--- src/rtl/dsp_xor_stream_ctrl_if.sv ---
// Operand/result stream bundle for the DSP48 XOR front-end.
// The slave modport is the controller's view; the master modport is the producer/consumer side.
interface dsp_xor_stream_ctrl_if #(
   parameter int WIDTH = 48
);
   logic             s_valid;
   logic             s_ready;
   logic [WIDTH-1:0] s_a;
   logic [WIDTH-1:0] s_b;
   logic             m_valid;
   logic             m_ready;
   logic [WIDTH-1:0] m_result;

   modport slave (
      input  s_valid, s_a, s_b, m_ready,
      output s_ready, m_valid, m_result
   );

   modport master (
      output s_valid, s_a, s_b, m_ready,
      input  s_ready, m_valid, m_result
   );
endinterface

--- src/rtl/dsp_xor_stream_ctrl.sv ---
// Valid/ready wrapper around the free-running DSP48 XOR macro: it tracks in-flight ops,
// captures results into a credit-protected first-word-fall-through FIFO, and streams them out.
module dsp_xor_stream_ctrl #(
   parameter int WIDTH      = 48,
   parameter int LATENCY    = 2,
   parameter int FIFO_DEPTH = 4
) (
   input  logic                 clk,
   input  logic                 rst,
   dsp_xor_stream_ctrl_if.slave io,
   output logic [WIDTH-1:0]     xor_a,
   output logic [WIDTH-1:0]     xor_b,
   output logic                 xor_ce,
   output logic                 xor_rst,
   input  logic [WIDTH-1:0]     xor_result,
   output logic                 busy
);
   localparam int PW = $clog2(FIFO_DEPTH);
   localparam int CW = $clog2(FIFO_DEPTH + 1);
   localparam int PL = (LATENCY > 0) ? LATENCY : 1;

   logic             issue;
   logic             pop;
   logic             cap;
   logic [PL-1:0]    vld_pipe;
   logic [PW-1:0]    wr_ptr;
   logic [PW-1:0]    rd_ptr;
   logic [CW-1:0]    count;
   logic [CW-1:0]    reserved;
   logic [CW-1:0]    reserved_nxt;
   logic             s_ready_q;
   logic [WIDTH-1:0] mem [FIFO_DEPTH];

   assign issue   = io.s_valid & s_ready_q;
   assign pop     = io.m_valid & io.m_ready;

   assign xor_a   = io.s_a;
   assign xor_b   = io.s_b;
   assign xor_ce  = 1'b1;
   assign xor_rst = rst;

   // The shift register mirrors the macro's pipeline; with no macro registers the
   // result is captured in the issue cycle and nothing is ever in flight.
   generate
      if (LATENCY == 0) begin : g_nopipe
         assign vld_pipe = '0;
         assign cap      = issue;
      end else begin : g_pipe
         always_ff @(posedge clk or posedge rst) begin
            if (rst) vld_pipe <= '0;
            else     vld_pipe <= (vld_pipe << 1) | PL'(issue);
         end
         assign cap = vld_pipe[PL-1];
      end
   endgenerate

   // A credit is taken at issue and returned at pop, so capture always has room.
   always_comb begin
      reserved_nxt = reserved;
      if (issue && !pop)      reserved_nxt = reserved + 1'b1;
      else if (!issue && pop) reserved_nxt = reserved - 1'b1;
   end

   always_ff @(posedge clk or posedge rst) begin
      if (rst) begin
         for (int i = 0; i < FIFO_DEPTH; i++) mem[i] <= '0;
         wr_ptr    <= '0;
         rd_ptr    <= '0;
         count     <= '0;
         reserved  <= '0;
         s_ready_q <= 1'b0;
      end else begin
         if (cap) begin
            mem[wr_ptr] <= xor_result;
            wr_ptr      <= wr_ptr + 1'b1;
         end
         if (pop) rd_ptr <= rd_ptr + 1'b1;
         if (cap && !pop)      count <= count + 1'b1;
         else if (!cap && pop) count <= count - 1'b1;
         reserved  <= reserved_nxt;
         s_ready_q <= (reserved_nxt < CW'(FIFO_DEPTH));
      end
   end

   assign io.s_ready  = s_ready_q;
   assign io.m_valid  = (count != '0);
   assign io.m_result = mem[rd_ptr];
   assign busy        = (reserved != '0);

endmodule

--- src/flat_wrapper.sv ---
// flat-port wrapper written by rule: the top's interface ports become plain ports
module dsp_xor_stream_ctrl_flat 
#(
   parameter int WIDTH      = 48,
   parameter int LATENCY    = 2,
   parameter int FIFO_DEPTH = 4
)
  (clk, rst, xor_a, xor_b, xor_ce, xor_rst, xor_result, busy, io_s_valid, io_s_a, io_s_b, io_m_ready, io_s_ready, io_m_valid, io_m_result);
  dsp_xor_stream_ctrl_if #(.WIDTH(WIDTH)) io_i ();
  input  logic clk;
  input  logic rst;
  output logic [WIDTH-1:0] xor_a;
  output logic [WIDTH-1:0] xor_b;
  output logic xor_ce;
  output logic xor_rst;
  input  logic [WIDTH-1:0] xor_result;
  output logic busy;
  input wire logic [$bits(io_i.s_valid)-1:0] io_s_valid;
  input wire logic [$bits(io_i.s_a)-1:0] io_s_a;
  input wire logic [$bits(io_i.s_b)-1:0] io_s_b;
  input wire logic [$bits(io_i.m_ready)-1:0] io_m_ready;
  output wire logic [$bits(io_i.s_ready)-1:0] io_s_ready;
  output wire logic [$bits(io_i.m_valid)-1:0] io_m_valid;
  output wire logic [$bits(io_i.m_result)-1:0] io_m_result;
  assign io_i.s_valid = io_s_valid;
  assign io_i.s_a = io_s_a;
  assign io_i.s_b = io_s_b;
  assign io_i.m_ready = io_m_ready;
  assign io_s_ready = io_i.s_ready;
  assign io_m_valid = io_i.m_valid;
  assign io_m_result = io_i.m_result;
  dsp_xor_stream_ctrl #(.WIDTH(WIDTH), .LATENCY(LATENCY), .FIFO_DEPTH(FIFO_DEPTH)) u_core (.clk(clk), .rst(rst), .io(io_i), .xor_a(xor_a), .xor_b(xor_b), .xor_ce(xor_ce), .xor_rst(xor_rst), .xor_result(xor_result), .busy(busy));
endmodule
--- config.mk ---
export PLATFORM = asap7
export DESIGN_NAME = dsp_xor_stream_ctrl_flat
export DESIGN_NICKNAME = d
export VERILOG_FILES = /design/src/rtl/dsp_xor_stream_ctrl_if.sv /design/src/rtl/dsp_xor_stream_ctrl.sv /design/src/flat_wrapper.sv
export SDC_FILE = /design/constraint.sdc
export NUM_CORES = 1
export LEC_CHECK = 0
export ABC_AREA = 1
export BUFFER_PORTS_ARGS = -buffer_cell BUFx4_ASAP7_75t_R
export CORE_MARGIN = 1
export CORE_UTILIZATION = 55
export CORNER = BC
export CTS_BUF_LIST = BUFx4_ASAP7_75t_R
export DETAILED_ROUTE_END_ITERATION = 16
export PLACE_DENSITY_LB_ADDON = 0.25
export SKIP_CTS_REPAIR_TIMING = 1
export SYNTH_ARGS = -nofsm -noshare
export SYNTH_HDL_FRONTEND = slang
export SYNTH_SLANG_ARGS = --single-unit
--- constraint.sdc ---
# times in ps, capacitances in fF
create_clock -name clk -period 720 [get_ports clk]
set_clock_uncertainty 15 [all_clocks]
set_input_delay 108 -clock clk [delete_from_list [all_inputs] [get_ports clk]]
set_output_delay 108 -clock clk [all_outputs]
set_load 1 [all_outputs]
==> key figures, run 1 <==
Synth
  – Main combinational cell family by area after synthesis: compound AO/OA/AOI/OAI gates
  – Synth area leaders: DFFASRHQNx1 50%, NAND2x1 14%, OA21x2 13%, AO21x1 11%, BUFx2 6.9%
  – Post-synth top area share: ~50%
  – Simple-Gate Fraction of Synth Area: 16.17%
  – Cells after Synth: 1,069
  – Syn avg cell area: roughly 0.15 um2
  – FF+latch count, synth: ~200
  – Area share of fa/ha/maj cells after synthesis: 0%
  – XOR/XNOR Fraction of Synth Area: 0.9484%
  – Yosys top cell by area: DFFASRHQNx1
  – Yosys cell types: 25
  – Yosys Warn Count: 1
  – Post-synthesis compound-gate area fraction: a little under a quarter
  – Register area share after synthesis: 50.05%
  – Post-Syn Area: approximately 160 um2

STA
  – Final count of hold timing violations: 0
  – Post-route minimum period: between 400 and 500 ps
  – Worst slew pin tran: about 190 ps
  – Unrepaired setup endpoints after global routing: no
  – Endpoints failing setup: 0
  – Max frequency: 2291 MHz
  – TNS Setup: 0 ps
  – Period utilization: between 60 and 70%
  – Setup ws final: 283.4 ps
  – Slew margin rel.: between 40% and 50%
  – Pins over their slew limit: 0

Route
  – Drt drc: 0
  – DR WL/cell: slightly above 2 um
  – 1st-pass router iterations: 3
  – Vias/cell: 7.201
  – Final wirelength: 2814 um
  – Initial drt markers: 190
  – ANT nets after route: 0
  – DR vias: approximately 10,000

Global routing
  – GRT Total Usage: approximately a tenth
  – First-pass GRT wire length: about 4500 um
  – GRT overflow: 0
  – Vias in the first global route: about 9,300
  – Largest net degree at the start of global routing: 132

Worst setup path
  – CP Launch Type: flop
  – Worst setup path class: reg2out
  – CP max-delay cell: BUFx3
  – Most repeated library cell on the critical path: AO21x1
  – CP max stage delay: ~60 ps
  – Worst Reg-to-Reg Cells: 4
  – CP Capture Type: primary output
  – Critical-path cell list: INVx2, BUFx3, AO21x1, AO21x1, NAND2x1, BUFx4
  – Worst endpoint data arrival time: between 300 and 400 ps
  – Worst Path Required: 597 ps
  – Worst-path fanout max: 52

Finish
  – Multi-input logic area: 63.93 um2
  – Non-Filler Instances: 1,393
  – Sequential standard cell area: between 70 and 80 um2
  – Nets: 1,401
  – Fill cell count: around 1,500
  – Inserted Diodes: 0
  – Share of layout cells above drive strength 1: approximately 30%
  – Syn-to-layout area delta: 10.67%

Floorplanning
  – Die Wd: ~19 um
  – Initial core utilization: 56.32%
  – Core footprint: approximately 280 um2
  – Overall die area: ~350 um2
  – Die height: approximately 19 um
  – I/O pin count: approximately 300
  – Row count: slightly above 60

Power and ir drop
  – Power per cell area: about 15,000 nW/um2
  – Total Power: 2.599 mW
  – Leakage power: approximately 80 nW
  – Peak supply drop: around 0.0041 V

CTS
  – CTS root buf: BUFx4
  – Worst-Skew Late Latency: around 67 ps
  – Number of buffers created by CTS: 36
  – Sink Count: roughly 210
  – CTS Buffer Depth: 3
  – Clock transition at path regs: ~14 ps
  – CTS tree: done
  – Max H-tree Level: 2

Outcome
  – Status: finished, final reports clean

Placement
  – PortBufs: just over 100
  – Cells after DPL: around 1,300
  – Placer Congestion: about 0.53
  – Worst slack, placed: roughly 360 ps
  – DPL Wire Length: between 1500 and 2000 um

Hold path
  – Hold Path Class: reg2reg
  – Min-Delay Path Depth: 1

Flow run
  – Max Cap Violations: 0
[layout make-up]
type | instances | area share [%]
inverter | 14 | 0.3988
tap | 122 | 2.070
multi-input combinational | 678 | 37.21
clock buffer | 51 | 3.029
timing repair buffer | 112 | 6.643
tie | 206 | 5.244
clock inverter | 5 | 0.1867
sequential | 205 | 45.22
[registers in the layout, summed over array words and instances, names as in the netlist]
signal,count
u_core.io.s_ready,1
u_core.mem,192
u_core.count,3
u_core.rd_ptr,2
u_core.vld_pipe,2
u_core.reserved,3
u_core.wr_ptr,2
[metal layers]
layer  up-vias  part of all wire, %  wire length, um  GRT usage (%)
M7           -                    0                0              0
M6           0                 0.32                9         0.5685
M5          66                  4.2              117          2.485
M4         212                   11              306          2.860
M3         608                   46             1306          18.92
M2        5549                   38             1074          23.70
M1        3596                    -                -              -
[power by group]
group / internal [mW] / switching [mW] / total [mW] / leakage, nW
Clock: 0.170 / 0.151 / 0.321 / 4.08
Sequential: 0.776 / 0.167 / 0.943 / 25.0
Combinational: 0.765 / 0.569 / 1.33 / 51.0
[cells in the final DEF (no fill, tap or decap), drive strengths merged, types with 3 or more instances in the layout]
master     synthesis  routed
AO21             192     192
TIEHI              1     206
NAND2            258     258
NOR2              11      11
AOI21              4       4
OA21             192     192
INV               14      19
NOR3               3       3
XOR2               9       9
BUF              171     163
DFFASRHQN        205     205
[synthesized netlist by cell type, drive strengths merged]
cell type    n
INV         14
AOI22        1
TIEHI        1
NAND2      258
BUF        171
NOR2        11
NAND3        1
AND3         2
AND2         2
NOR3         3
DFFASRHQN  205
OAI21        2
AO21       192
OA21       192
AOI21        4
XOR2         9
OR5          1
[metrics by stage]
stage	util (%)	area, um2	hold slack [ps]
after floorplan	-	164.2	15.83
after global placement	60.32	166.3	16.28
after detailed placement	60.32	166.3	16.68
after CTS	62.33	171.8	15.89
after global routing	62.33	171.8	16.54
final	62.33	171.8	14.81
[worst max-delay path: cells and delay by family (launching register included)]
family	cells	cell delay, ps
flip-flops	1	48
AO/OA/AOI/OAI	2	48
buffers and inverters	3	122
AND/OR/NAND/NOR	1	8
[final timing paths]
| check | startpoint | to | slack [ps] |
|---|---|---|---|
| worst max register to register | u_core.vld_pipe[1] | u_core.mem[132] | 397 |
| max in group asynchronous | rst | u_core.mem[85] | 492 |
| min in group asynchronous | rst | u_core.mem[62] | 63 |
| worst min register to register | u_core.vld_pipe[0] | u_core.vld_pipe[1] | 15 |
| worst min-delay path | u_core.vld_pipe[0] | u_core.vld_pipe[1] | 15 |
| worst max-delay path | u_core.rd_ptr[1] | io_m_result[35] | 283 |
[logic make-up (layout without fill, tap and decap cells)]
family,after synthesis,after routing
buf+inv,185,182
simple gates,278,278
compound gates,391,391
xor+xnor,9,9
other cells,1,206
flops,205,205
Power figures use the tool's default switching activity.
==> run 2, diff against run 1 <==
Clock period 720 ps to 430 ps, I/O delays scaled along.
==> key figures, run 2 (synthesis results as in run 1) <==
Finish
  – Share of layout cells above drive strength 1: approximately 32%
  – Largest register FFs: 192
  – Most frequent cells in the layout: 251 x NAND2x1, 206 x TIEHIx1, 205 x DFFASRHQNx1
  – Finished Core Util: between 60 and 70%
  – Multi-input logic area: ~64 um2
  – Sequential standard cell area: roughly 80 um2
  – Syn-to-layout area delta: 13.03%
  – Fill cell count: ~1,500
  – Most common cell after layout, fill and taps aside: NAND2x1
  – Inserted Diodes: 0
  – Most flops, register: u_core.mem
  – Regs by FF count: u_core.mem (192), u_core.count (3), u_core.reserved (3)
  – Nets: around 1,400

Worst setup path
  – Worst Path Required: ~350 ps
  – CP max-delay cell: BUFx3
  – Worst endpoint data arrival time: roughly 280 ps
  – Most repeated library cell on the critical path: AO21x1
  – Critical-path cell list: INVx1, BUFx3, AO21x1, AO21x1, NAND2x1, BUFx4
  – Worst-path fanout max: 30
  – CP Launch Type: flop
  – Worst setup path class: reg2out
  – CP max stage delay: 47 ps
  – CP Capture Type: primary output

CTS
  – CTS tree: done
  – Worst-Skew Late Latency: 67 ps
  – Number of buffers created by CTS: 37
  – Sink Count: about 210
  – Clock transition at path regs: ~14 ps
  – CTS Buffer Depth: 3
  – Max H-tree Level: 2
  – CTS root buf: BUFx4

Floorplanning
  – Die height: around 19 um
  – Row count: 61
  – Overall die area: about 350 um2
  – Core footprint: between 200 and 300 um2
  – Die Wd: about 19 um
  – I/O pin count: 297
  – Initial core utilization: between 50% and 60%

STA
  – Period utilization: between 80% and 90%
  – TNS Setup: 0 ps
  – Post-route minimum period: between 300 and 400 ps
  – Max frequency: 2744 MHz
  – Worst slew pin tran: roughly 280 ps
  – Pins over their slew limit: 0
  – Slew margin rel.: 12.44%
  – Endpoints failing setup: 0
  – Final count of hold timing violations: 0
  – Unrepaired setup endpoints after global routing: no

Route
  – Final wirelength: approximately 3000 um
  – Drt drc: 0
  – M3 routed WL: 1425 um
  – DR vias: approximately 10,000
  – Vias/cell: 7.145
  – 1st-pass router iterations: 3
  – Initial drt markers: about 330
  – Wire length on M2: 1100 um
  – ANT nets after route: 0
  – DR WL/cell: about 2.1 um
  – M4 wire len: 341 um

Hold path
  – Hold Path Class: in2reg

Placement
  – Placer Congestion: between 0.5 and 0.6
  – DPL Wire Length: 1863 um
  – PortBufs: 103

Outcome
  – Status: finished, final reports clean

Power and ir drop
  – Leakage power: between 80 and 90 nW
  – Peak supply drop: roughly 0.0064 V
  – Power per cell area: approximately 25,000 nW/um2

Global routing
  – GRT Total Usage: 10.29%
  – First-pass GRT wire length: approximately 4800 um
  – GRT overflow: 0
  – Vias in the first global route: between 9,000 and 10,000
  – Largest net degree at the start of global routing: 105

Flow run
  – Max Cap Violations: 0
-- run 2: changes by cell type in the layout (fill, tap and decap cells not counted) --
cell | previous run | this run
BUFx4 | 154 | 160
BUFx6f | 2 | 7
INVx3 | 1 | 0
INVx2 | 7 | 10
BUFx2 | 0 | 27
BUFx3 | 7 | 10
-- run 2: power by group --
| group | internal (mW) | total (mW) | switching (mW) |
|---|---|---|---|
| registers | 1.30 | 1.59 | 0.294 |
| clock network | 0.317 | 0.582 | 0.265 |
| logic | 1.29 | 2.24 | 0.953 |
-- run 2: critical path: cells and delay by family, from the launching register on --
kind,cells,cell delay [ps]
buffers and inverters,3,107
flip-flops,1,43
AO/OA/AOI/OAI,2,42
AND/OR/NAND/NOR,1,10
-- run 2: worst paths after layout --
path / start / endpoint / slack (ps) / depth (start not counted)
worst min-delay path: xor_result[25] / u_core.mem[121] / 3 / 2
worst max register to register: u_core.vld_pipe[1] / u_core.mem[169] / 145 / 5
worst min register to register: u_core.vld_pipe[0] / u_core.vld_pipe[1] / 17 / 1
max in group asynchronous: rst / u_core.mem[171] / 240 / 3
worst max-delay path: u_core.rd_ptr[0] / io_m_result[7] / 66 / 6
min in group asynchronous: rst / u_core.mem[67] / 3 / 2
-- run 2: through the flow --
step | cell area, um2 | setup WS (ps) | instances | hold slack, ps | power [mW]
3_3_place_gp | 167.3 | 141.9 | 1345 | 16.35 | 3.823
3_5_place_dp | 167.3 | 138.2 | 1345 | 16.77 | 3.842
5_1_grt | 175.5 | 54.14 | 1436 | 0.003095 | 4.568
6_report | 175.5 | 65.52 | 1436 | 2.737 | 4.420
4_1_cts | 173.5 | 67.19 | 1409 | 0.3694 | 4.423
2_1_floorplan | 164.3 | 161.1 | 1274 | 15.83 | 3.402
-- run 2: routing by layer --
metal / up-vias / global-route usage (%) / part of all wire, %
M2: 5613 / 24.90 / 37
M1: 3676 / - / -
M4: 211 / 2.793 / 11
M5: 66 / 2.650 / 4.2
M3: 694 / 20.24 / 47
M7: - / 0 / 0
M6: 0 / 0.5685 / 0.33
-- run 2: cell type report --
type | count | share of cell area, %
clock buffer | 57 | 3.315
timing repair buffer | 147 | 8.191
tie | 206 | 5.134
clock inverter | 7 | 0.2326
sequential | 205 | 44.28
inverter | 14 | 0.3987
multi-input combinational | 678 | 36.43
tap | 122 | 2.027
